This design was run with a modified .lib file in place of the original IHP SG13G2 PDK's. Gate delays, capacitances and power were changed (see the excerpt below), so these are not the results of the original IHP SG13G2. The PDK's .lef, .gds and wire RC files are unchanged.

File: src/rtl/stereo_pkg.sv
// Shared types for the stereo column interleaver: pixel type, FSM states, half-beat pixel count.
package stereo_pkg;

  localparam int unsigned PIX_W = 8;
  localparam int unsigned PIX_N = 4;
  localparam int unsigned K     = PIX_N / 2;

  typedef logic [PIX_W-1:0] pix_t;

  typedef enum logic [1:0] {
    IDLE,
    EMIT_LO,
    EMIT_HI
  } il_state_e;

endpackage

File: src/rtl/stereo_axis_fifo.sv
// Synchronous FIFO with async active-low pointer reset; one instance buffers each input view.
module stereo_axis_fifo #(
  parameter int unsigned WIDTH = 34,
  parameter int unsigned DEPTH = 4
) (
  input  logic             clk_i,
  input  logic             rst_ni,
  input  logic             wr_en_i,
  input  logic [WIDTH-1:0] wr_data_i,
  input  logic             rd_en_i,
  output logic [WIDTH-1:0] rd_data_o,
  output logic             full_o,
  output logic             empty_o
);

  localparam int unsigned AW = $clog2(DEPTH);
  localparam logic [AW:0] PTR_ONE = {{AW{1'b0}}, 1'b1};

  logic [WIDTH-1:0] mem_q [DEPTH];
  logic [AW:0]      wr_ptr_q, rd_ptr_q;
  logic             do_wr, do_rd;

  // Extra pointer MSB distinguishes full from empty when the index bits match.
  assign empty_o   = (wr_ptr_q == rd_ptr_q);
  assign full_o    = (wr_ptr_q[AW] != rd_ptr_q[AW]) &&
                     (wr_ptr_q[AW-1:0] == rd_ptr_q[AW-1:0]);
  assign do_rd     = rd_en_i && !empty_o;
  assign do_wr     = wr_en_i && (!full_o || do_rd);
  assign rd_data_o = mem_q[rd_ptr_q[AW-1:0]];

  always_ff @(posedge clk_i) begin
    if (do_wr) begin
      mem_q[wr_ptr_q[AW-1:0]] <= wr_data_i;
    end
  end

  always_ff @(posedge clk_i or negedge rst_ni) begin
    if (!rst_ni) begin
      wr_ptr_q <= '0;
      rd_ptr_q <= '0;
    end else begin
      if (do_wr) begin
        wr_ptr_q <= wr_ptr_q + PTR_ONE;
      end
      if (do_rd) begin
        rd_ptr_q <= rd_ptr_q + PTR_ONE;
      end
    end
  end

endmodule

File: src/rtl/stereo_col_interleaver.sv
// Folds separate left/right gray AXI4-Stream views into one L,R,L,R column-interleaved stream.
// Optional sticky L/R sideband check enabled by defining STEREO_IL_SYNC_CHECK_EN.
module stereo_col_interleaver
  import stereo_pkg::*;
#(
  parameter int unsigned AXIS_TDATA_WIDTH = 32,
  parameter int unsigned DATA_WIDTH       = 8,
  parameter int unsigned PIX_PER_BEAT     = 4,
  parameter int unsigned FIFO_DEPTH       = 4
) (
  input  logic                        aclk,
  input  logic                        aresetn,
  input  logic [AXIS_TDATA_WIDTH-1:0] s_axis_l_tdata,
  input  logic                        s_axis_l_tvalid,
  output logic                        s_axis_l_tready,
  input  logic                        s_axis_l_tuser,
  input  logic                        s_axis_l_tlast,
  input  logic [AXIS_TDATA_WIDTH-1:0] s_axis_r_tdata,
  input  logic                        s_axis_r_tvalid,
  output logic                        s_axis_r_tready,
  input  logic                        s_axis_r_tuser,
  input  logic                        s_axis_r_tlast,
  output logic [AXIS_TDATA_WIDTH-1:0] m_axis_lr_tdata,
  output logic                        m_axis_lr_tvalid,
  input  logic                        m_axis_lr_tready,
  output logic                        m_axis_lr_tuser,
  output logic                        m_axis_lr_tlast
`ifdef STEREO_IL_SYNC_CHECK_EN
  ,
  output logic                        sync_err
`endif
);

  localparam int unsigned W    = AXIS_TDATA_WIDTH;
  localparam int unsigned HALF = PIX_PER_BEAT / 2;

  logic         rdy_q;
  logic         l_push, r_push, pop;
  logic         l_full, l_empty, r_full, r_empty;
  logic [W+1:0] l_head, r_head;
  logic [W-1:0] lo_data, hi_data;
  logic         pair_avail, out_hs;

  il_state_e    state_q;
  logic [W-1:0] tdata_q, hi_data_q;
  logic         tvalid_q, tuser_q, tlast_q, hi_last_q;

  // Holds tready low through reset and for the first edge after release.
  always_ff @(posedge aclk or negedge aresetn) begin
    if (!aresetn) begin
      rdy_q <= 1'b0;
    end else begin
      rdy_q <= 1'b1;
    end
  end

  assign s_axis_l_tready = rdy_q && !l_full;
  assign s_axis_r_tready = rdy_q && !r_full;
  assign l_push          = s_axis_l_tvalid && s_axis_l_tready;
  assign r_push          = s_axis_r_tvalid && s_axis_r_tready;

  stereo_axis_fifo #(
    .WIDTH (W + 2),
    .DEPTH (FIFO_DEPTH)
  ) u_fifo_l (
    .clk_i     (aclk),
    .rst_ni    (aresetn),
    .wr_en_i   (l_push),
    .wr_data_i ({s_axis_l_tuser, s_axis_l_tlast, s_axis_l_tdata}),
    .rd_en_i   (pop),
    .rd_data_o (l_head),
    .full_o    (l_full),
    .empty_o   (l_empty)
  );

  stereo_axis_fifo #(
    .WIDTH (W + 2),
    .DEPTH (FIFO_DEPTH)
  ) u_fifo_r (
    .clk_i     (aclk),
    .rst_ni    (aresetn),
    .wr_en_i   (r_push),
    .wr_data_i ({s_axis_r_tuser, s_axis_r_tlast, s_axis_r_tdata}),
    .rd_en_i   (pop),
    .rd_data_o (r_head),
    .full_o    (r_full),
    .empty_o   (r_empty)
  );

  assign pair_avail = !l_empty && !r_empty;
  assign out_hs     = tvalid_q && m_axis_lr_tready;
  assign pop        = pair_avail &&
                      ((state_q == IDLE) || ((state_q == EMIT_HI) && out_hs));

  always_comb begin
    lo_data = '0;
    hi_data = '0;
    for (int unsigned j = 0; j < HALF; j++) begin
      lo_data[(2*j)*DATA_WIDTH +: DATA_WIDTH]   = l_head[j*DATA_WIDTH +: DATA_WIDTH];
      lo_data[(2*j+1)*DATA_WIDTH +: DATA_WIDTH] = r_head[j*DATA_WIDTH +: DATA_WIDTH];
      hi_data[(2*j)*DATA_WIDTH +: DATA_WIDTH]   = l_head[(HALF+j)*DATA_WIDTH +: DATA_WIDTH];
      hi_data[(2*j+1)*DATA_WIDTH +: DATA_WIDTH] = r_head[(HALF+j)*DATA_WIDTH +: DATA_WIDTH];
    end
  end

  // A pop always loads LO, whether from IDLE or chained straight off the HI handshake.
  always_ff @(posedge aclk or negedge aresetn) begin
    if (!aresetn) begin
      state_q   <= IDLE;
      tvalid_q  <= 1'b0;
      tuser_q   <= 1'b0;
      tlast_q   <= 1'b0;
      tdata_q   <= '0;
      hi_data_q <= '0;
      hi_last_q <= 1'b0;
    end else if (pop) begin
      state_q   <= EMIT_LO;
      tvalid_q  <= 1'b1;
      tdata_q   <= lo_data;
      tuser_q   <= l_head[W+1];
      tlast_q   <= 1'b0;
      hi_data_q <= hi_data;
      hi_last_q <= l_head[W];
    end else begin
      case (state_q)
        EMIT_LO: begin
          if (out_hs) begin
            state_q <= EMIT_HI;
            tdata_q <= hi_data_q;
            tuser_q <= 1'b0;
            tlast_q <= hi_last_q;
          end
        end
        EMIT_HI: begin
          if (out_hs) begin
            state_q  <= IDLE;
            tvalid_q <= 1'b0;
            tuser_q  <= 1'b0;
            tlast_q  <= 1'b0;
          end
        end
        default: begin
          state_q <= IDLE;
        end
      endcase
    end
  end

  assign m_axis_lr_tdata  = tdata_q;
  assign m_axis_lr_tvalid = tvalid_q;
  assign m_axis_lr_tuser  = tuser_q;
  assign m_axis_lr_tlast  = tlast_q;

`ifdef STEREO_IL_SYNC_CHECK_EN
  logic sync_err_q;

  always_ff @(posedge aclk or negedge aresetn) begin
    if (!aresetn) begin
      sync_err_q <= 1'b0;
    end else if (pop && (l_head[W+1:W] != r_head[W+1:W])) begin
      sync_err_q <= 1'b1;
    end
  end

  assign sync_err = sync_err_q;
`else
  logic r_side_unused;
  assign r_side_unused = ^r_head[W+1:W];
`endif

endmodule

File: config.mk
export PLATFORM = ihp-sg13g2
export DESIGN_NAME = stereo_col_interleaver
export DESIGN_NICKNAME = d
export VERILOG_FILES = /design/src/rtl/stereo_pkg.sv /design/src/rtl/stereo_axis_fifo.sv /design/src/rtl/stereo_col_interleaver.sv
export SDC_FILE = /design/constraint.sdc
export NUM_CORES = 1
export LEC_CHECK = 0
export ABC_AREA = 0
export BUFFER_PORTS_ARGS = -buffer_cell sg13g2_buf_4
export CAP_MARGIN = 20
export CORE_UTILIZATION = 59
export DETAILED_ROUTE_END_ITERATION = 7
export LIB_FILES = /design/modified/sg13g2_stdcell_typ_1p20V_25C.lib
export PLACE_DENSITY = 0.79
export SLEW_MARGIN = 20
export SYNTH_ARGS = -nofsm -noshare
export SYNTH_HDL_FRONTEND = slang
export SYNTH_SLANG_ARGS = --single-unit
File: constraint.sdc
create_clock -name aclk -period 1.1 [get_ports aclk]
set_input_delay 0.22 -clock aclk [delete_from_list [all_inputs] [get_ports aclk]]
set_output_delay 0.22 -clock aclk [all_outputs]
set_load 0.005 [all_outputs]
File: ihp-sg13g2_excerpts/config.mk
# From ihp-sg13g2/config.mk (excerpt)
# A value set with ?= is a default, which the design's own settings replace.
export DONT_USE_CELLS += \
sg13g2_lgcp_1 \
sg13g2_sighold \
sg13g2_slgcp_1 \
sg13g2_dfrbp_2
export MIN_ROUTING_LAYER    ?= Metal2
export MAX_ROUTING_LAYER    ?= Metal5
File: ihp-sg13g2_excerpts/tech.lef
# From ihp-sg13g2/lef/sg13g2_tech.lef (excerpt)
LAYER Metal2
  TYPE ROUTING ;
  DIRECTION VERTICAL ;
  PITCH 0.48 ;
  WIDTH 0.20 ;
END Metal2
LAYER Metal3
  TYPE ROUTING ;
  DIRECTION HORIZONTAL ;
  PITCH 0.42 ;
  WIDTH 0.20 ;
END Metal3
LAYER Metal4
  TYPE ROUTING ;
  DIRECTION VERTICAL ;
  PITCH 0.48 ;
  WIDTH 0.20 ;
END Metal4
LAYER Metal5
  TYPE ROUTING ;
  DIRECTION HORIZONTAL ;
  PITCH 0.42 ;
  WIDTH 0.20 ;
END Metal5
# From ihp-sg13g2/lef/sg13g2_stdcell.lef (excerpt)
SITE CoreSite
  CLASS CORE ;
  SIZE 0.48 BY 3.78 ;
END CoreSite
File: ihp-sg13g2_excerpts/setRC.tcl
# From ihp-sg13g2/setRC.tcl (excerpt)
# Resistance in kohm and capacitance in pF, per um of wire. Final timing uses extracted values instead.
set_layer_rc -layer Metal2 -resistance 2.53519E-03 -capacitance 1.69121E-04
set_layer_rc -layer Metal3 -resistance 1.54329E-03 -capacitance 1.82832E-04
set_layer_rc -layer Metal4 -resistance 6.31424E-04 -capacitance 1.66454E-04
set_layer_rc -layer Metal5 -resistance 6.84051E-04 -capacitance 8.57431E-05
set_wire_rc -signal -resistance 2.07259E-03 -capacitance 1.73072E-04
set_wire_rc -clock -resistance 2.48603E-03 -capacitance 1.44812E-04
File: ihp-sg13g2_excerpts/modified/cells.lib
/* modified .lib (not the original values) */
/* Excerpt of the modified library that the flow read. Cells: for some kinds of gate, the type with
   the most instances after synthesis of run 1. Some cells of the worst setup path after synthesis
   of run 1 are included. Delay tables are given for some arcs of that path, cut to the rows and
   columns near its slews and loads. Where several tables fit an arc's edges, the slowest sets its
   delay; tables that set no delay on this path are left out. Further tables are examples, with
   their first few index points only. Other cells, attributes and tables are omitted. */
/* /design/modified/sg13g2_stdcell_typ_1p20V_25C.lib (modified) */
library (sg13g2_stdcell_typ_1p20V_25C) {
  delay_model : table_lookup;
  capacitive_load_unit (1,pf);
  leakage_power_unit : "1pW";
  time_unit : "1ns";
  voltage_unit : "1V";
  nom_voltage : 1.2;
  power_lut_template (POWER_7x7ds1) {
    variable_1 : input_transition_time;
    variable_2 : total_output_net_capacitance;
  }
  lu_table_template (TIMING_DELAY_7x7ds1) {
    variable_1 : input_net_transition;
    variable_2 : total_output_net_capacitance;
  }
  power_lut_template (passive_POWER_7x1ds1) {
    variable_1 : input_transition_time;
  }
  cell (sg13g2_a21oi_1) {
    area : 9.072;
    cell_leakage_power : 114.477;
    pin (Y) {
      direction : "output";
      function : "!((A1*A2)+B1)";
      timing () {
        related_pin : "A2";
        timing_sense : negative_unate;
        timing_type : combinational;
        cell_rise (TIMING_DELAY_7x7ds1) {
          index_1 ("0.0186, 0.0966, 0.174");
          index_2 ("0.001, 0.0234, 0.039");
          values ( \
            "0.0445059, 0.151025, 0.224206", \
            "0.0673308, 0.177906, 0.251201", \
            "0.0811102, 0.200456, 0.274456" \
          );
        }
      }
    }
    pin (A1) {
      direction : "input";
      capacitance : 0.00301392;
    }
    pin (A2) {
      direction : "input";
      capacitance : 0.00304949;
    }
    pin (B1) {
      direction : "input";
      capacitance : 0.00287829;
    }
  }
  cell (sg13g2_and2_1) {
    area : 9.072;
    cell_leakage_power : 200.911;
    pin (X) {
      direction : "output";
      function : "(A*B)";
    }
    pin (A) {
      direction : "input";
      capacitance : 0.0033816;
    }
    pin (B) {
      direction : "input";
      capacitance : 0.00337304;
    }
  }
  cell (sg13g2_and3_1) {
    area : 12.7008;
    pin (X) {
      direction : "output";
      function : "(A*B*C)";
      timing () {
        related_pin : "C";
        timing_sense : positive_unate;
        timing_type : combinational;
        cell_rise (TIMING_DELAY_7x7ds1) {
          index_1 ("0.0186, 0.0966, 0.174");
          index_2 ("0.001, 0.0234, 0.039");
          values ( \
            "0.0864914, 0.149792, 0.186841", \
            "0.11088, 0.174729, 0.211696", \
            "0.128334, 0.193408, 0.230587" \
          );
        }
      }
    }
    pin (A) {
      direction : "input";
      capacitance : 0.00337251;
    }
    pin (B) {
      direction : "input";
      capacitance : 0.00334417;
    }
    pin (C) {
      direction : "input";
      capacitance : 0.0033549;
    }
  }
  cell (sg13g2_buf_2) {
    area : 9.072;
    cell_leakage_power : 161.575;
    pin (X) {
      direction : "output";
      function : "A";
      timing () {
        related_pin : "A";
        timing_sense : positive_unate;
        timing_type : combinational;
        cell_rise (TIMING_DELAY_7x7ds1) {
          index_1 ("0.0186, 0.0966");
          index_2 ("0.001, 0.0468, 0.078");
          values ( \
            "0.0291555, 0.065625, 0.0883828", \
            "0.0486244, 0.085656, 0.108389" \
          );
        }
      }
    }
    pin (A) {
      direction : "input";
      capacitance : 0.00306453;
    }
  }
  cell (sg13g2_dfrbpq_1) {
    area : 48.9888;
    cell_leakage_power : 387.992;
    pin (Q) {
      direction : "output";
      function : "IQ";
      timing () {
        related_pin : "CLK";
        timing_sense : non_unate;
        timing_type : rising_edge;
        cell_rise (TIMING_DELAY_7x7ds1) {
          index_1 ("0.0186, 0.0966");
          index_2 ("0.001, 0.0234");
          values ( \
            "0.090661, 0.128502", \
            "0.112452, 0.150627" \
          );
        }
      }
    }
    pin (CLK) {
      direction : "input";
      capacitance : 0.00252041;
      internal_power () {
        rise_power (passive_POWER_7x1ds1) {
          index_1 ("0.0186, 0.0966");
          values ( \
            "0.00850604, 0.00820859" \
          );
        }
      }
    }
    pin (D) {
      direction : "input";
      capacitance : 0.00129185;
    }
    pin (RESET_B) {
      direction : "input";
      capacitance : 0.00462886;
    }
    ff (IQ,IQN) {
      clear : "RESET_B'";
      clocked_on : "CLK";
      next_state : "D";
    }
  }
  cell (sg13g2_inv_1) {
    area : 5.4432;
    cell_leakage_power : 48.5125;
    pin (Y) {
      direction : "output";
      function : "!(A)";
      timing () {
        related_pin : "A";
        timing_sense : negative_unate;
        timing_type : combinational;
        cell_rise (TIMING_DELAY_7x7ds1) {
          index_1 ("0.0186, 0.0966");
          index_2 ("0.001, 0.0234");
          values ( \
            "0.013984, 0.0577299", \
            "0.0270867, 0.0866177" \
          );
        }
      }
    }
    pin (A) {
      direction : "input";
      capacitance : 0.00389973;
    }
  }
  cell (sg13g2_mux2_1) {
    area : 18.144;
    cell_leakage_power : 204.461;
    pin (X) {
      direction : "output";
      function : "(!S*A0)+(S*A1)";
      timing () {
        related_pin : "S";
        timing_sense : negative_unate;
        timing_type : combinational;
        when : "(A0 * !A1)";
        cell_fall (TIMING_DELAY_7x7ds1) {
          index_1 ("0.0186, 0.0966");
          index_2 ("0.001, 0.0234");
          values ( \
            "0.0762339, 0.112576", \
            "0.0945956, 0.130898" \
          );
        }
      }
      internal_power () {
        related_pin : "S";
        rise_power (POWER_7x7ds1) {
          index_1 ("0.0186, 0.0966");
          index_2 ("0.001, 0.0234, 0.039");
          values ( \
            "0.00998445, 0.0104031, 0.0104334", \
            "0.00988397, 0.0102814, 0.0103456" \
          );
        }
      }
    }
    pin (A0) {
      direction : "input";
      capacitance : 0.00283616;
    }
    pin (A1) {
      direction : "input";
      capacitance : 0.0029423;
    }
    pin (S) {
      direction : "input";
      capacitance : 0.00515132;
    }
  }
  cell (sg13g2_nand2_1) {
    area : 7.2576;
    cell_leakage_power : 81.2456;
    pin (Y) {
      direction : "output";
      function : "!(A*B)";
      timing () {
        related_pin : "B";
        timing_sense : negative_unate;
        timing_type : combinational;
        cell_fall (TIMING_DELAY_7x7ds1) {
          index_1 ("0.0186, 0.0966");
          index_2 ("0.001, 0.0234");
          values ( \
            "0.0333079, 0.121766", \
            "0.0567097, 0.156807" \
          );
        }
      }
    }
    pin (A) {
      direction : "input";
      capacitance : 0.00300137;
    }
    pin (B) {
      direction : "input";
      capacitance : 0.00309724;
    }
  }
  cell (sg13g2_nor3_2) {
    area : 16.3296;
    cell_leakage_power : 200.567;
    pin (Y) {
      direction : "output";
      function : "!(A+B+C)";
      timing () {
        related_pin : "A";
        timing_sense : negative_unate;
        timing_type : combinational;
        cell_rise (TIMING_DELAY_7x7ds1) {
          index_1 ("0.0186, 0.0966, 0.174");
          index_2 ("0.001, 0.0468, 0.078");
          values ( \
            "0.0579509, 0.227846, 0.341818", \
            "0.078759, 0.250553, 0.364938", \
            "0.0911132, 0.268595, 0.383013" \
          );
        }
      }
    }
    pin (A) {
      direction : "input";
      capacitance : 0.00691163;
    }
    pin (B) {
      direction : "input";
      capacitance : 0.00690216;
    }
    pin (C) {
      direction : "input";
      capacitance : 0.00668622;
    }
  }
  cell (sg13g2_o21ai_1) {
    area : 9.072;
    cell_leakage_power : 96.2464;
    pin (Y) {
      direction : "output";
      function : "!((A1+A2)*B1)";
      timing () {
        related_pin : "A1";
        timing_sense : negative_unate;
        timing_type : combinational;
        cell_rise (TIMING_DELAY_7x7ds1) {
          index_1 ("0.0186, 0.0966");
          index_2 ("0.001, 0.0234, 0.039");
          values ( \
            "0.0360944, 0.120759, 0.178731", \
            "0.0514881, 0.138257, 0.196383" \
          );
        }
      }
    }
    pin (A1) {
      direction : "input";
      capacitance : 0.0030344;
    }
    pin (A2) {
      direction : "input";
      capacitance : 0.00300654;
    }
    pin (B1) {
      direction : "input";
      capacitance : 0.00288867;
    }
  }
  cell (sg13g2_tiehi) {
    area : 7.2576;
    cell_leakage_power : 54.5821;
    pin (L_HI) {
      direction : "output";
      function : "1";
    }
  }
  cell (sg13g2_xnor2_1) {
    area : 14.5152;
    cell_leakage_power : 190.872;
    pin (Y) {
      direction : "output";
      function : "!(A^B)";
      timing () {
        related_pin : "A";
        timing_sense : non_unate;
        timing_type : combinational;
        cell_rise (TIMING_DELAY_7x7ds1) {
          index_1 ("0.0186, 0.0966, 0.174");
          index_2 ("0.001, 0.0234");
          values ( \
            "0.0386212, 0.132355", \
            "0.0581758, 0.155194", \
            "0.0703235, 0.174921" \
          );
        }
      }
      internal_power () {
        related_pin : "B";
        rise_power (POWER_7x7ds1) {
          index_1 ("0.0186, 0.0966");
          index_2 ("0.001, 0.0234");
          values ( \
            "0.00493189, 0.00491139", \
            "0.00472283, 0.00482057" \
          );
        }
      }
    }
    pin (A) {
      direction : "input";
      capacitance : 0.00624019;
    }
    pin (B) {
      direction : "input";
      capacitance : 0.00564802;
    }
  }
}
The following results are with the modified .lib, not the original.
# Yosys cells after proc, flatten, opt, wreduce, memory -nomap -nowiden
# Memories as Yosys holds them, arrays and structs flattened.
# Cells that the tools add are included.
word_totals:
  regBits: 83
  mem_bits_rw: 272
  in_bits: 73
  output_inout_bits: 37
  elab_cells: 80
  mem_count: 2
memory_table:
  columns: ["memory", "words", "word_bits", "read_ports", "rd_clocked_by_memory_dff", "write_ports", "line_no", "text"]
  rows:
  - ["u_fifo_l.mem_q", 4, 34, 1, 0, 1, "stereo_axis_fifo.sv:19", "logic [WIDTH-1:0] mem_q [DEPTH];"]
  - ["u_fifo_r.mem_q", 4, 34, 1, 0, 1, "stereo_axis_fifo.sv:19", null]
classes:
  addsub: 4
  eq_ne: 10
  mux: 19
  n_reduce_logical: 33
ops:
  columns: ["op", "count"]
  rows:
  - ["$mux W32", 3]
  - ["$logic_and A1 B1 Y1", 14]
  - ["$add A3 B1 Y3 const B", 4]
  - ["$mux W1", 11]
  - ["$reduce_and A2 Y1", 4]
  - ["$reduce_bool A2 Y1", 4]
  - ["$eq A3 B3 Y1", 2]
  - ["$mux W2", 3]
  - ["$ne A3 B2 Y1 const B", 2]
  - ["$eq A2 B2 Y1", 2]
  - ["$logic_not A1 Y1", 4]
  - ["$pmux W2 S2", 1]
  - ["$logic_or A1 B1 Y1", 3]
  - ["$reduce_and A3 Y1", 1]
  - ["$reduce_bool A3 Y1", 1]
  - ["$eq A2 B1 Y1 const B", 1]
  - ["$eq A2 B2 Y1 const B", 1]
  - ["$logic_not A2 Y1", 1]
  - ["$ne A1 B1 Y1", 2]
  - ["$pmux W1 S2", 1]
  - ["$reduce_or A2 Y1", 1]

# Longest topological paths before layout
# Gate-level depths: netlist of run 1.
depth:
  depth_word: 9
  mapped_depth: 9
  ltp_nobuf: 5

# Hierarchy
# Synthesis of run 1 repeated with hierarchy kept, for this count alone.
unflattened:
  cells_unflattened: 984
  hier_area_um2: 28748.7
by_module_without_submodules:
  columns: ["mod", "instances", "cells_per_inst", "area_per_inst_um2"]
  rows:
  - ["stereo_axis_fifo at u_fifo_l", 1, 364, 11637.6]
  - ["stereo_axis_fifo at u_fifo_r", 1, 364, 11633.9]
  - ["stereo_col_interleaver", 1, 256, 5477.2]

# Least setup slack after synthesis of run 1
# No wires, ideal clock.
synth_timing:
  path_type: "input to register"
  from: "in m_axis_lr_tready"
  to: "reg hi_data_q[5]"
  arrival_time_ps: 793
  required_time_ps: 1032
  path_slack_ps: 240
  path_stages: 7
  path_buffers: 3
  path_cell_list: "nand2_1 -> a21oi_1 -> and3_1 -> buf_2 -> buf_2 -> buf_4 -> mux2_1"
synth_via:
  elab_chain_cells: 4
synth_rtl:
  columns: ["element", "line_no", "text"]
  rows:
  - ["start: declaration", "stereo_col_interleaver.sv:25", "input logic m_axis_lr_tready,"]
  - ["$logic_and A1 B1 Y1", "stereo_col_interleaver.sv:91", "assign out_hs = tvalid_q && m_axis_lr_tready;"]
  - ["$logic_and A1 B1 Y1", "stereo_col_interleaver.sv:93", "((state_q == IDLE) || ((state_q == EMIT_HI) && out_hs));"]
  - ["$logic_or A1 B1 Y1", "stereo_col_interleaver.sv:93", null]
  - ["$logic_and A1 B1 Y1", "stereo_col_interleaver.sv:92", "assign pop = pair_avail &&"]
  - ["end signal: assignment", "stereo_col_interleaver.sv:122", "hi_data_q <= hi_data;"]
  - ["end: declaration", "stereo_col_interleaver.sv:45", "logic [W-1:0] tdata_q, hi_data_q;"]
# No other way between the ends.
# A chain may end at the register's enable or synchronous reset.

# Worst setup path after layout of run 1
layout_timing:
  from: "reg u_fifo_l.rd_ptr_q[1]"
  to: "mem u_fifo_l.mem_q[0][22]"
layout_via:
  elab_chain_cells: 9
  elab_cells_between_ends: 14
  classes_between: "2 x eq/ne; 2 x mux; 10 x reduce/logical"
layout_rtl:
  columns: ["element", "line_no", "text"]
  rows:
  - ["start: declaration", "stereo_axis_fifo.sv:20", "logic [AW:0] wr_ptr_q, rd_ptr_q;"]
  - ["start signal: assignment", "stereo_axis_fifo.sv:46", "rd_ptr_q <= rd_ptr_q + PTR_ONE;"]
  - ["$eq A3 B3 Y1", "stereo_axis_fifo.sv:24", "assign empty_o = (wr_ptr_q == rd_ptr_q);"]
  - ["$logic_not A1 Y1", "stereo_axis_fifo.sv:27, stereo_col_interleaver.sv:90", null]
  - ["$logic_and A1 B1 Y1", "stereo_col_interleaver.sv:90", "assign pair_avail = !l_empty && !r_empty;"]
  - ["$logic_and A1 B1 Y1", "stereo_col_interleaver.sv:92", null]
  - ["$logic_and A1 B1 Y1", "stereo_axis_fifo.sv:27", "assign do_rd = rd_en_i && !empty_o;"]
  - ["$logic_or A1 B1 Y1", "stereo_axis_fifo.sv:28", "assign do_wr = wr_en_i && (!full_o || do_rd);"]
  - ["$logic_and A1 B1 Y1 *", "stereo_axis_fifo.sv:28", null]
  - ["$mux W1 *", "stereo_axis_fifo.sv:32", "if (do_wr) begin"]
  - ["$mux W1 (implied by the code) *", "stereo_axis_fifo.sv:33", "mem_q[wr_ptr_q[AW-1:0]] <= wr_data_i;"]
  - ["end: declaration", "stereo_axis_fifo.sv:19", null]
# Mark *: on every way between the ends. The rest lies on a longest branch, timed or not.

# The excerpt's cells in the synthesized netlist of run 1
synth_cells_by_type:
  columns: ["cell", "count", "area_um2"]
  rows:
  - ["mux2_1", 361, 6550.0]
  - ["dfrbpq_1", 347, 16999.1]
  - ["buf_2", 19, 172.4]
  - ["xnor2_1", 13, 188.7]
  - ["o21ai_1", 7, 63.5]
  - ["nand2_1", 7, 50.8]
  - ["and2_1", 4, 36.3]
  - ["nor3_2", 3, 49.0]
  - ["and3_1", 3, 38.1]
  - ["a21oi_1", 3, 27.2]
  - ["inv_1", 2, 10.9]
  - ["tiehi", 1, 7.3]
  - ["types not in the excerpt (15)", 137, 3527.2]
  - ["all cells", 907, 27720.4]

# Worst setup path after synthesis of run 1, arc by arc
# No wires, ideal clock.
synth_launch:
  path_type: "input to register"
  port_arrival_ns: 0.2200
synth_arcs:
  columns: ["cell", "pins", "edge_in_out", "input_transition_ns", "output_load_pF", "cell_delay_ns", "out_arrival_ns"]
  rows:
  - ["nand2_1", "B->Y", "rise->fall", 0.0000, 0.0174, 0.0905, 0.3105]
  - ["a21oi_1", "A2->Y", "fall->rise", 0.1044, 0.0066, 0.0968, 0.4073]
  - ["and3_1", "C->X", "rise->rise", 0.0712, 0.0031, 0.1090, 0.5163]
  - ["buf_2", "A->X", "rise->rise", 0.0279, 0.0310, 0.0554, 0.5716]
  - ["buf_2", "A->X", "rise->rise", 0.0382, 0.0478, 0.0714, 0.6430]
  - ["buf_4", "A->X", "rise->rise", 0.0552, 0.0520, 0.0688, 0.7119]
  - ["mux2_1", "S->X", "rise->fall", 0.0356, 0.0013, 0.0807, 0.7926]
synth_path_end:
  arrival_time_ns: 0.7926
  required_time_ns: 1.0324
  path_slack_ns: 0.2398

The following results are with the modified .lib, not the original.
==> key figures, run 1 <==
Critical path
  – Crit path launch: u_fifo_l.rd_ptr_q[1]
  – R2R Setup Slk: 130 ps
  – Arr. time, crit path: 1060 ps
  – Worst EP required: 1190 ps
  – Family with the most delay on the worst path: simple AND/OR/NAND/NOR gates
  – Worst-path cell chain: xnor2_1 > and3_2 > nor3_1 > nor2b_1 > buf_2 > buf_1 > mux2_1
  – Critical R2R Launch: u_fifo_l.rd_ptr_q[1]
  – Largest stage delay on the critical path: 150 ps
  – Startpoint Class: flip-flop
  – Buf/Inv on CP: 2
  – R2R Path End: u_fifo_l.mem_q[0][22]
  – Crit path capture type: flip-flop
  – Worst reg2reg path depth: 7
  – Worst Setup Path Type: flip-flop to flip-flop
  – Maximum fanout along the worst path: 7
  – Slowest cell on crit path: dfrbpq_1
  – Crit path depth: 7

Route
  – Antenna violation net count after detailed routing: 0
  – Wire length on Metal3: 20.52 mm
  – Post-route DRC violation count: 0
  – Detailed-route via count: 8094
  – Highest routing layer actually used: Metal4
  – Pre-antenna DRT Iters: 4
  – Routed wl Metal4: 78 um
  – Avg WL per Cell: 31.44 um
  – Drt initial violations: 275
  – Post-Route WL: 43.51 mm
  – Vias/cell: 5.848
  – WL Metal2: 22.91 mm

Clocking
  – Post-CTS sizing: 0
  – Setup Buffers After CTS: 0
  – Worst skew pair latency: 160 ps
  – CTS Buf Count: 53
  – Post-CTS Hold Fix Bufs: 0
  – Clk Tree Root Cell: buf_8
  – H-Tree Depth: 3
  – Clock tree sinks: 347
  – Clock Pin Slew Worst Setup and Hold Paths: 10 ps
  – CTS tree: done
  – Maximum buffer depth of the clock tree: 3

Logic synthesis
  – Cell with the most instances after synthesis: mux2_1
  – Mux cell area share after synthesis: 32.70%
  – Synth top area cells: dfrbpq_1 (61%), mux2_1 (24%), mux4_1 (9.1%)
  – Post-synthesis compound-gate area fraction: 0.3731%
  – XOR/XNOR share of the synthesized area: 0.9425%
  – Leading area contributor after synthesis: dfrbpq_1
  – Largest family of logic cells by synthesized area: multiplexers
  – Syn avg cell area: 30.56 um^2
  – Top cell type's share of synthesized area: 61.32%
  – Post-synth top cells: mux2_1 (361), dfrbpq_1 (347), mux4_1 (66)
  – Flops & latches, synth: 347
  – Cells after synthesis: 907
  – Simple-Gate Fraction of Synth Area: 1.329%
  – Most used DFF post-synth: dfrbpq_1
  – Sequential fraction of the synthesis area: 61.32%
  – Synth Cell Area: 0.02772 mm^2
  – Unique masters post-synth: 27
  – Yosys warning count: 1

Die
  – Die X: 251.8 um
  – Row Count: 56
  – Tap Count: 0
  – # IOs: 110
  – Chip Height: 251.8 um
  – Core area: 0.04582 mm^2
  – Die area: 0.06338 mm^2
  – Starting Density: 60.49%

Place
  – Area after DPL: 0.03115 mm^2
  – RD Place Congestion: 0.4866
  – Post-DP HPWL: 32.75 mm
  – IO Port Bufs: 107

STA
  – Worst hold margin: 164.2 ps
  – Setup Skew: 4.662 ps
  – FMAX: 1.029 GHz
  – Final setup fails: 0
  – Worst Max-Slew Pin Slew: 233.9 ps
  – Max-fanout violation count: 0
  – Minimum clock period: 971.7 ps
  – Hold Violations, Final: 0
  – Pins Over Slew Limit: 0
  – RSZ-0062 raised after global routing: no
  – Fin crit share: 88.33%
  – Slew headroom: 90.67%
  – Setup tns final: 0 ps

Power and ir drop
  – Switching Fraction: 19.32%
  – Total design power: 36.83 mW
  – Sequential Power Share: 54.6%
  – VDD IR-drop max: 14.83 mV
  – Internal: 29.71 mW
  – Clk pwr share: 29.2%
  – Gate power share: 16.2%
  – Leak: 932.3 nW
  – P per Cell Area: 1098 mW/mm^2
  – Switching Power: 7.115 mW

Finish
  – Nets: 1454
  – Multi-input gate area: 0.009798 mm^2
  – ANT cells: 0
  – Area Overhead vs Synth: 21.04%
  – FILL cells: 1739
  – Share of cells above drive strength 1: 14.16%
  – Sequential cell area: 0.01700 mm^2
  – Post-route cell area: 0.03355 mm^2

Worst hold path
  – Worst hold path depth: 1
  – Hold path endpoint: u_fifo_r.rd_ptr_q[2]
  – Min-Delay Path Class: flip-flop to flip-flop
  – Hold Startpoint: u_fifo_r.rd_ptr_q[2]

Global routing
  – Vias in the first global route: 9188
  – Total Routing Usage GR: 9.082%
  – Initial antenna violation count: 0
  – GR Overflow Total: 0
  – Global-route wire length before repair: 66.64 mm
  – Largest net degree at the start of global routing: 9

Run status
  – Status: finished, final reports clean

Run
  – Max_cap viols: 0
## cells in the final DEF, fill, tap and decap left out
cell type / netlist / final
nand3b_1: 3 / 3
buf_16: 2 / 48
nand2b_1: 3 / 3
buf_2: 19 / 26
mux4_1: 66 / 66
dfrbpq_1: 347 / 347
and3_1: 3 / 3
a21o_1: 1 / 1
nand3_1: 6 / 6
mux2_1: 361 / 361
nor2b_1: 1 / 1
nor3_2: 3 / 3
o21ai_1: 7 / 7
tiehi: 1 / 265
buf_1: 15 / 85
nor3_1: 1 / 1
buf_4: 14 / 108
buf_8: 14 / 9
and3_2: 1 / 1
a21oi_1: 3 / 3
inv_4: 0 / 1
xnor2_1: 13 / 13
xor2_1: 5 / 5
and2_1: 4 / 4
inv_1: 2 / 2
nand4_1: 2 / 2
nand2_1: 7 / 7
nor2_1: 3 / 3
## power by group through the flow
stage	Combinational, mW	Sequential (mW)	Clock (mW)
5_1_grt	6.43	20.5	11.2
2_1_floorplan	5.16	19.4	0
6_report	5.96	20.1	10.8
4_1_cts	6.00	20.1	10.8
3_3_place_gp	5.76	20.0	0
3_5_place_dp	5.91	20.2	0
## metrics by stage
step                      instances  util (%)  worst slack, ps
after floorplan                1171         -            239.8
after global placement         1326     67.98            125.2
final                          1384     73.22            128.3
after CTS                      1384     73.22            127.3
after global routing           1384     73.22            34.91
after detailed placement       1326     67.98            118.9
## cell type report
cell class,count,area share (%)
inverters,2,0.03245
flip-flops and latches,347,50.67
multi-input cells,493,29.20
clock buffers,57,7.122
repair buffers,219,7.214
tie cells,265,5.732
clock inverters,1,0.03245
## worst register-to-register path: stages (launching register included)
cell	delay (ps)
dfrbpq_1	150
xnor2_1	90
and3_2	100
nor3_1	120
nor2b_1	140
buf_2	80
buf_1	120
mux2_1	110
## registers in the layout (all words and copies together), names as in the netlist
register           count
rdy_q                  1
u_fifo_r.wr_ptr_q      3
u_fifo_l.rd_ptr_q      3
m_axis_lr_tuser        1
hi_data_q             32
m_axis_lr_tvalid       1
u_fifo_l.mem_q       136
state_q                2
u_fifo_r.rd_ptr_q      3
m_axis_lr_tlast        1
u_fifo_r.mem_q       128
hi_last_q              1
u_fifo_l.wr_ptr_q      3
m_axis_lr_tdata       32
## metal layers
layer   GRT usage [%]  vias up
Metal4              0        0
Metal2          20.97     3672
Metal5              0        -
Metal3          15.79       27
Metal1              -     4395
## cell families after synthesis
group	Yosys count
AOI/OAI and AO/OA	11
xor gates and xnor gates	18
buffers and inverters	66
DFF	347
muxes	427
other	1
and+or+nand+nor	37
## worst max path at each step
| stage | endpoint | slack, ps |
|---|---|---|
| floorplan | hi_data_q[5] | 240 |
| global placement | m_axis_lr_tdata[4] | 130 |
| detailed placement | m_axis_lr_tdata[4] | 120 |
| CTS | u_fifo_l.mem_q[1][18] | 130 |
| global route | u_fifo_l.mem_q[0][22] | 30 |
| finish | u_fifo_l.mem_q[0][22] | 130 |
Note: power is estimated with default switching activity, not from simulation.
==> run 2, diff against run 1 <==
Settings changed: CORE_UTILIZATION 59 to 60, PLACE_DENSITY 0.79 to 0.8, SYNTH_HIERARCHICAL from default to 1.
The following results are with the modified .lib, not the original.
==> key figures, run 2 <==
Die
  – Core area: 0.04572 mm^2 (was 0.04582 mm^2)
  – # IOs: 110 (unchanged)
  – Chip Height: 251.6 um (was 251.8 um)
  – Die area: 0.06328 mm^2 (was 0.06338 mm^2)
  – Tap Count: 0 (unchanged)
  – Starting Density: 61.54% (was 60.49%)
  – Die X: 251.6 um (was 251.8 um)
  – Row Count: 56 (unchanged)

Clocking
  – CTS tree: done (unchanged)
  – Post-CTS Hold Fix Bufs: 0 (unchanged)
  – CTS Buf Count: 53 (unchanged)
  – Clock Pin Slew Worst Setup and Hold Paths: 10 ps (about the same)
  – Clock tree sinks: 347 (unchanged)
  – Worst skew pair latency: 160 ps (about the same)
  – H-Tree Depth: 3 (unchanged)
  – Clk Tree Root Cell: buf_8 (unchanged)
  – Maximum buffer depth of the clock tree: 3 (unchanged)

Power and ir drop
  – P per Cell Area: 1414 mW/mm^2 (was 1098 mW/mm^2)
  – Sequential Power Share: 44.6% (was 54.6%)
  – Switching Fraction: 24.98% (was 19.32%)
  – Leak: 876.0 nW (was 932.3 nW)
  – Gate power share: 33.9% (was 16.2%)
  – Switching Power: 12.59 mW (was 7.115 mW)
  – VDD IR-drop max: 18.77 mV (was 14.83 mV)
  – Clk pwr share: 21.5% (was 29.2%)
  – Internal: 37.82 mW (was 29.71 mW)

STA
  – FMAX: 0.8213 GHz (was 1.029 GHz)
  – Pins Over Slew Limit: 0 (unchanged)
  – RSZ-0062 raised after global routing: yes (was no)
  – Worst Max-Slew Pin Slew: 236.2 ps (was 233.9 ps)
  – Setup slack after layout: -117.6 ps (was 128.3 ps)
  – Max-fanout violation count: 0 (unchanged)
  – Fin crit share: 110.7% (was 88.33%)
  – Minimum clock period: 1218 ps (was 971.7 ps)
  – Slew headroom: 90.58% (was 90.67%)
  – Final setup fails: 255 (was 0)
  – Hold Violations, Final: 0 (unchanged)
  – Setup Skew: 4.747 ps (was 4.662 ps)

Run
  – Max_cap viols: 0 (unchanged)

Logic synthesis
  – Synth Cell Area: 0.02814 mm^2 (was 0.02772 mm^2)
  – Yosys warning count: 5 (was 1)
  – Syn avg cell area: 29.13 um^2 (was 30.56 um^2)
  – Cells after synthesis: 966 (was 907)

Route
  – Drt initial violations: 404 (was 275)
  – Pre-antenna DRT Iters: 4 (unchanged)
  – Antenna violation net count after detailed routing: 0 (unchanged)
  – Vias/cell: 6.034 (was 5.848)
  – Detailed-route via count: 9099 (was 8094)
  – Post-Route WL: 49.97 mm (was 43.51 mm)
  – Routed wl Metal4: 1.169 mm (was 78 um)
  – Wire length on Metal3: 22.20 mm (was 20.52 mm)
  – Post-route DRC violation count: 0 (unchanged)
  – Avg WL per Cell: 33.13 um (was 31.44 um)
  – WL Metal2: 26.54 mm (was 22.91 mm)

Global routing
  – Vias in the first global route: 9846 (was 9188)
  – Largest net degree at the start of global routing: 9 (unchanged)
  – Initial antenna violation count: 0 (unchanged)
  – Total Routing Usage GR: 9.694% (was 9.082%)
  – Global-route wire length before repair: 71.60 mm (was 66.64 mm)
  – GR Overflow Total: 0 (unchanged)

Critical path
  – Worst EP required: 1190 ps (about the same)
  – Worst Setup Path Type: flip-flop to flip-flop (unchanged)
  – Startpoint Class: flip-flop (unchanged)
  – Crit path capture type: flip-flop (unchanged)
  – Arr. time, crit path: 1300 ps (was 1060 ps)
  – Maximum fanout along the worst path: 7 (unchanged)

Run status
  – Status: finished with violations (was finished, final reports clean)
  – Failing checks: negative setup slack

Place
  – RD Place Congestion: 0.4840 (was 0.4866)
  – IO Port Bufs: 107 (unchanged)
  – Post-DP HPWL: 35.01 mm (was 32.75 mm)
  – Placed cell count: 1399 (was 1326)
  – Area after DPL: 0.03158 mm^2 (was 0.03115 mm^2)

Finish
  – Post-route cell area: 0.03566 mm^2 (was 0.03355 mm^2)
  – FILL cells: 1512 (was 1739)
  – Highest-count cells in the layout ignoring fill and taps: dfrbpq_1 (341), mux2_1 (309), tiehi (265) (was mux2_1 (361), dfrbpq_1 (347), tiehi (265))
  – Multi-input gate area: 0.009527 mm^2 (was 0.009798 mm^2)
  – Most common library cell in the layout ignoring fill and taps: dfrbpq_1 (was mux2_1)
  – Area Overhead vs Synth: 26.74% (was 21.04%)
  – Cell Count, Final, Fillers Out: 1508 (was 1384)
  – Sequential cell area: 0.01701 mm^2 (was 0.01700 mm^2)
  – Largest register FFs: 136 (unchanged)
  – Share of cells above drive strength 1: 17.64% (was 14.16%)
  – Final Util: 77.99% (was 73.22%)
  – ANT cells: 0 (unchanged)
  – Nets: 1578 (was 1454)

Worst hold path
  – Min-Delay Path Class: flip-flop to flip-flop (unchanged)
[run 2: changes by cell type in the layout (fill, tap and decap cells not counted), moves of 10 or more]
cell / before / now
buf_16: 48 / 72
a221oi_1: 0 / 10
buf_2: 26 / 14
mux2_1: 361 / 309
buf_8: 9 / 52
a22oi_1: 0 / 12
o21ai_1: 7 / 24
inv_1: 2 / 42
[run 2: worst paths after layout]
path	startpoint	depth (start not counted)	slack (ps)	end
max	u_fifo_l/rd_ptr_q[2]	14	-120	u_fifo_l/mem_q[3][13]
min	u_fifo_l/rd_ptr_q[2]	1	170	u_fifo_l/rd_ptr_q[2]
max reg2reg	u_fifo_l/rd_ptr_q[2]	14	-120	u_fifo_l/mem_q[3][13]
min reg2reg	u_fifo_l/rd_ptr_q[2]	1	170	u_fifo_l/rd_ptr_q[2]
max in group asynchronous	aresetn	4	610	hi_data_q[16]
min in group asynchronous	aresetn	1	180	hi_data_q[21]
[run 2: worst max-delay path, cell delays in order (launching register included)]
cell and delay (ps):
dfrbpq_2 110, xor2_1 110, nand3b_1 110, inv_1 40
or3_1 90, a21o_1 100, inv_2 50, inv_4 20
nand4_1 30, buf_2 50, buf_1 40, and4_1 150
buf_4 80, buf_8 50, mux2_1 90
[run 2: power by group through the flow]
| stage | logic, mW | clock network, mW | registers, mW |
|---|---|---|---|
| floorplan | 12.5 | 0 | 21.5 |
| global placement | 15.0 | 0 | 22.3 |
| detailed placement | 15.4 | 0 | 22.5 |
| CTS | 15.7 | 10.8 | 22.5 |
| global route | 18.2 | 11.3 | 23.0 |
| finish | 17.1 | 10.8 | 22.5 |
[run 2: final cells by class]
cell class              instances  share of cell area, %
tie cells                     265                  5.393
multi-input cells             506                  26.72
clock buffers                  57                  6.701
clock inverters                 1                0.03053
repair buffers                287                  12.75
flip-flops and latches        347                  47.70
inverters                      45                 0.7123
[run 2: layer usage]
metal / global-route usage (%) / part of all wire, % / vias to the layer above
Metal5: 0 / 0.11 / -
Metal4: 0 / 2.3 / 5
Metal3: 16.59 / 44 / 128
Metal2: 22.72 / 53 / 4265
Metal1: - / - / 4701
[run 2: stage by stage]
step                      power, mW  setup WS [ps]  TNS [ps]  hold WS (ps)
final                         50.42         -117.6    -14200         168.3
after global routing          52.51         -194.9    -37530         143.9
after CTS                     48.99         -2.214    -3.291         144.6
after detailed placement      37.92         -125.0    -20030         161.1
after global placement        37.31         -79.08    -11590         163.4
after floorplan               33.99         -46.04     -9055         155.0
[run 2: what timing repair did]
action / 4_1_cts / 5_1_grt
setup buffers: 12 / 41
pin swaps: 1 / 5
endpoints found under the setup margin: 266 / 284
resized for setup: 4 / 120
==> run 3, diff against run 2 <==
Settings changed: ABC_AREA 0 to default, PLACE_DENSITY 0.8 to 0.94.
Clock period 1.1 ns to 1.2 ns, I/O delays scaled along.
The following results are with the modified .lib, not the original.
==> key figures, run 3 (synthesis gave the netlist of run 2 again) <==
Run status
  – Status: finished with violations (unchanged)
  – Failing checks: negative setup slack (unchanged)

Clocking
  – CTS Buf Count: 53 (unchanged)
  – Clk Tree Root Cell: buf_8 (unchanged)
  – Clock Pin Slew Worst Setup and Hold Paths: 10 ps (about the same)
  – H-Tree Depth: 3 (unchanged)
  – Post-CTS Hold Fix Bufs: 0 (unchanged)
  – Worst skew pair latency: 160 ps (about the same)
  – CTS tree: done (unchanged)
  – Maximum buffer depth of the clock tree: 3 (unchanged)
  – Clock tree sinks: 347 (unchanged)

Critical path
  – Maximum fanout along the worst path: 8 (was 7)
  – Startpoint Class: flip-flop (unchanged)
  – Worst reg2reg path depth: 17 (was 14)
  – Crit path capture type: flip-flop (unchanged)
  – Worst EP required: 1290 ps (was 1190 ps)
  – R2R Setup Slk: -230 ps (was -120 ps)
  – Arr. time, crit path: 1520 ps (was 1300 ps)
  – Critical R2R Launch: u_fifo_l/wr_ptr_q[0] (was u_fifo_l/rd_ptr_q[2])
  – R2R Path End: u_fifo_r/mem_q[2][18] (was u_fifo_l/mem_q[3][13])
  – Worst Setup Path Type: flip-flop to flip-flop (unchanged)

STA
  – RSZ-0062 raised after global routing: yes (unchanged)
  – Setup tns final: -40130 ps (was -14200 ps)
  – Fin crit share: 119.0% (was 110.7%)
  – Worst Max-Slew Pin Slew: 255.3 ps (was 236.2 ps)
  – Pins Over Slew Limit: 0 (unchanged)
  – Hold Violations, Final: 0 (unchanged)
  – Setup slack after layout: -227.4 ps (was -117.6 ps)
  – Minimum clock period: 1427 ps (was 1218 ps)
  – FMAX: 0.7006 GHz (was 0.8213 GHz)
  – Slew headroom: 89.82% (was 90.58%)
  – Max-fanout violation count: 0 (unchanged)
  – Final setup fails: 300 (was 255)
  – Setup Skew: 6.494 ps (was 4.747 ps)

Place
  – Dpl ws: -146.1 ps (was -125.0 ps)
  – Area after DPL: 0.03140 mm^2 (was 0.03158 mm^2)
  – Placed cell count: 1389 (was 1399)
  – Post-DP HPWL: 35.44 mm (was 35.01 mm)
  – IO Port Bufs: 107 (unchanged)
  – RD Place Congestion: 0.4795 (was 0.4840)

Worst hold path
  – Hold path endpoint: m_axis_lr_tdata[11] (was u_fifo_l/rd_ptr_q[2])
  – Hold Startpoint: m_axis_lr_tdata[11] (was u_fifo_l/rd_ptr_q[2])
  – Worst hold path depth: 2 (was 1)
  – Min-Delay Path Class: flip-flop to flip-flop (unchanged)

Global routing
  – Metal3 Usage GRT: 15.88% (was 16.59%)
  – Global-route wire length before repair: 75.79 mm (was 71.60 mm)
  – Total Routing Usage GR: 10.41% (was 9.694%)
  – Metal2 Track Usage GR: 26.82% (was 22.72%)
  – Initial antenna violation count: 0 (unchanged)
  – GRT busiest layer: Metal2 (unchanged)
  – GRT Metal4 Usage: 0.03434% (was 0%)
  – Largest net degree at the start of global routing: 9 (unchanged)
  – GR Overflow Total: 0 (unchanged)
  – Vias in the first global route: 9899 (was 9846)

Power and ir drop
  – P per Cell Area: 1340 mW/mm^2 (was 1414 mW/mm^2)
  – VDD IR-drop max: 20.12 mV (was 18.77 mV)
  – Leak: 920.6 nW (was 876.0 nW)

Route
  – Detailed-route via count: 10130 (was 9099)
  – Drt initial violations: 777 (was 404)
  – Post-Route WL: 60.24 mm (was 49.97 mm)
  – Antenna violation net count after detailed routing: 0 (unchanged)
  – Pre-antenna DRT Iters: 5 (was 4)
  – Avg WL per Cell: 40.13 um (was 33.13 um)
  – Vias/cell: 6.750 (was 6.034)
  – Post-route DRC violation count: 0 (unchanged)

Finish
  – Final Util: 77.01% (was 77.99%)
  – Post-route cell area: 0.03521 mm^2 (was 0.03566 mm^2)
  – Largest register FFs: 136 (unchanged)
  – ANT cells: 0 (unchanged)
  – Most common library cell in the layout ignoring fill and taps: dfrbpq_1 (unchanged)
  – Cell Count, Final, Fillers Out: 1501 (was 1508)
  – Nets: 1571 (was 1578)
  – Highest-count cells in the layout ignoring fill and taps: dfrbpq_1 (344), mux2_1 (309), tiehi (265) (was dfrbpq_1 (341), mux2_1 (309), tiehi (265))
  – Area Overhead vs Synth: 25.14% (was 26.74%)
  – FILL cells: 1396 (was 1512)
  – Share of cells above drive strength 1: 17.19% (was 17.64%)

Die
  – Row Count: 56 (unchanged)
  – Die area: 0.06328 mm^2 (unchanged)
  – # IOs: 110 (unchanged)
  – Tap Count: 0 (unchanged)
  – Die X: 251.6 um (unchanged)
  – Core area: 0.04572 mm^2 (unchanged)
  – Starting Density: 61.54% (unchanged)
  – Chip Height: 251.6 um (unchanged)

Run
  – Max_cap viols: 0 (unchanged)
==> run 3: final cells by class <==
type	instances	area, um^2	share of cell area, %
flip-flops and latches	347	17000	48.29
clock buffers	57	2390	6.787
multi-input cells	506	9529	27.06
inverters	45	248.6	0.7060
repair buffers	280	4104	11.66
tie cells	265	1923	5.462
clock inverters	1	10.89	0.03092
==> run 3: critical path, stage by stage (launching register included) <==
cell and delay, ps:
dfrbpq_2 110, xnor2_1 130, nand3b_1 220, inv_1 70, or3_1 70, a21o_1 110, inv_2 50, buf_2 50
inv_2 20, nand4_1 90, buf_2 60, buf_1 40, nand4_1 40, buf_2 50, buf_2 50, buf_8 40
buf_8 40, mux2_1 90
==> run 3: how the worst max path moves through the flow <==
stage | startpoint | end | slack (ps) | cells past startpoint
2_1_floorplan | u_fifo_l/wr_ptr_q[2] | u_fifo_l/mem_q[3][10] | 6 | 17
3_3_place_gp | u_fifo_l/wr_ptr_q[2] | u_fifo_r/mem_q[2][12] | -90 | 13
3_5_place_dp | u_fifo_l/rd_ptr_q[1] | u_fifo_r/mem_q[0][28] | -150 | 13
4_1_cts | u_fifo_l/rd_ptr_q[2] | u_fifo_r/mem_q[3][17] | 8 | 15
5_1_grt | u_fifo_l/wr_ptr_q[0] | u_fifo_r/mem_q[2][11] | -240 | 17
6_report | u_fifo_l/wr_ptr_q[0] | u_fifo_r/mem_q[2][18] | -230 | 17
==> run 3: timing repair <==
| item | 4_1_cts | 5_1_grt |
|---|---|---|
| hold endpoints to repair | 0 | 0 |
| setup buffers | 12 | 42 |
| pin swaps | 4 | 7 |
| gates resized for setup | 10 | 109 |
| setup endpoints to repair | 267 | 240 |
==> run 3: layer usage <==
| layer | wire, um | up-vias |
|---|---|---|
| Metal5 | 46 | - |
| Metal4 | 3691 | 4 |
| Metal3 | 24190 | 454 |
| Metal2 | 32320 | 4985 |
| Metal1 | - | 4688 |
==> run 3: power by group <==
group	internal, mW	switching, mW
Combinational	9.50	6.73
Clock	6.51	3.52
Sequential	18.4	2.54
Total	34.4	12.8
==> run 3: stage by stage <==
stage	hold slack, ps	total power, mW
floorplan	155.9	30.92
global placement	165.0	33.76
detailed placement	166.9	34.45
CTS	167.6	44.98
global route	161.5	48.69
finish	170.6	47.19
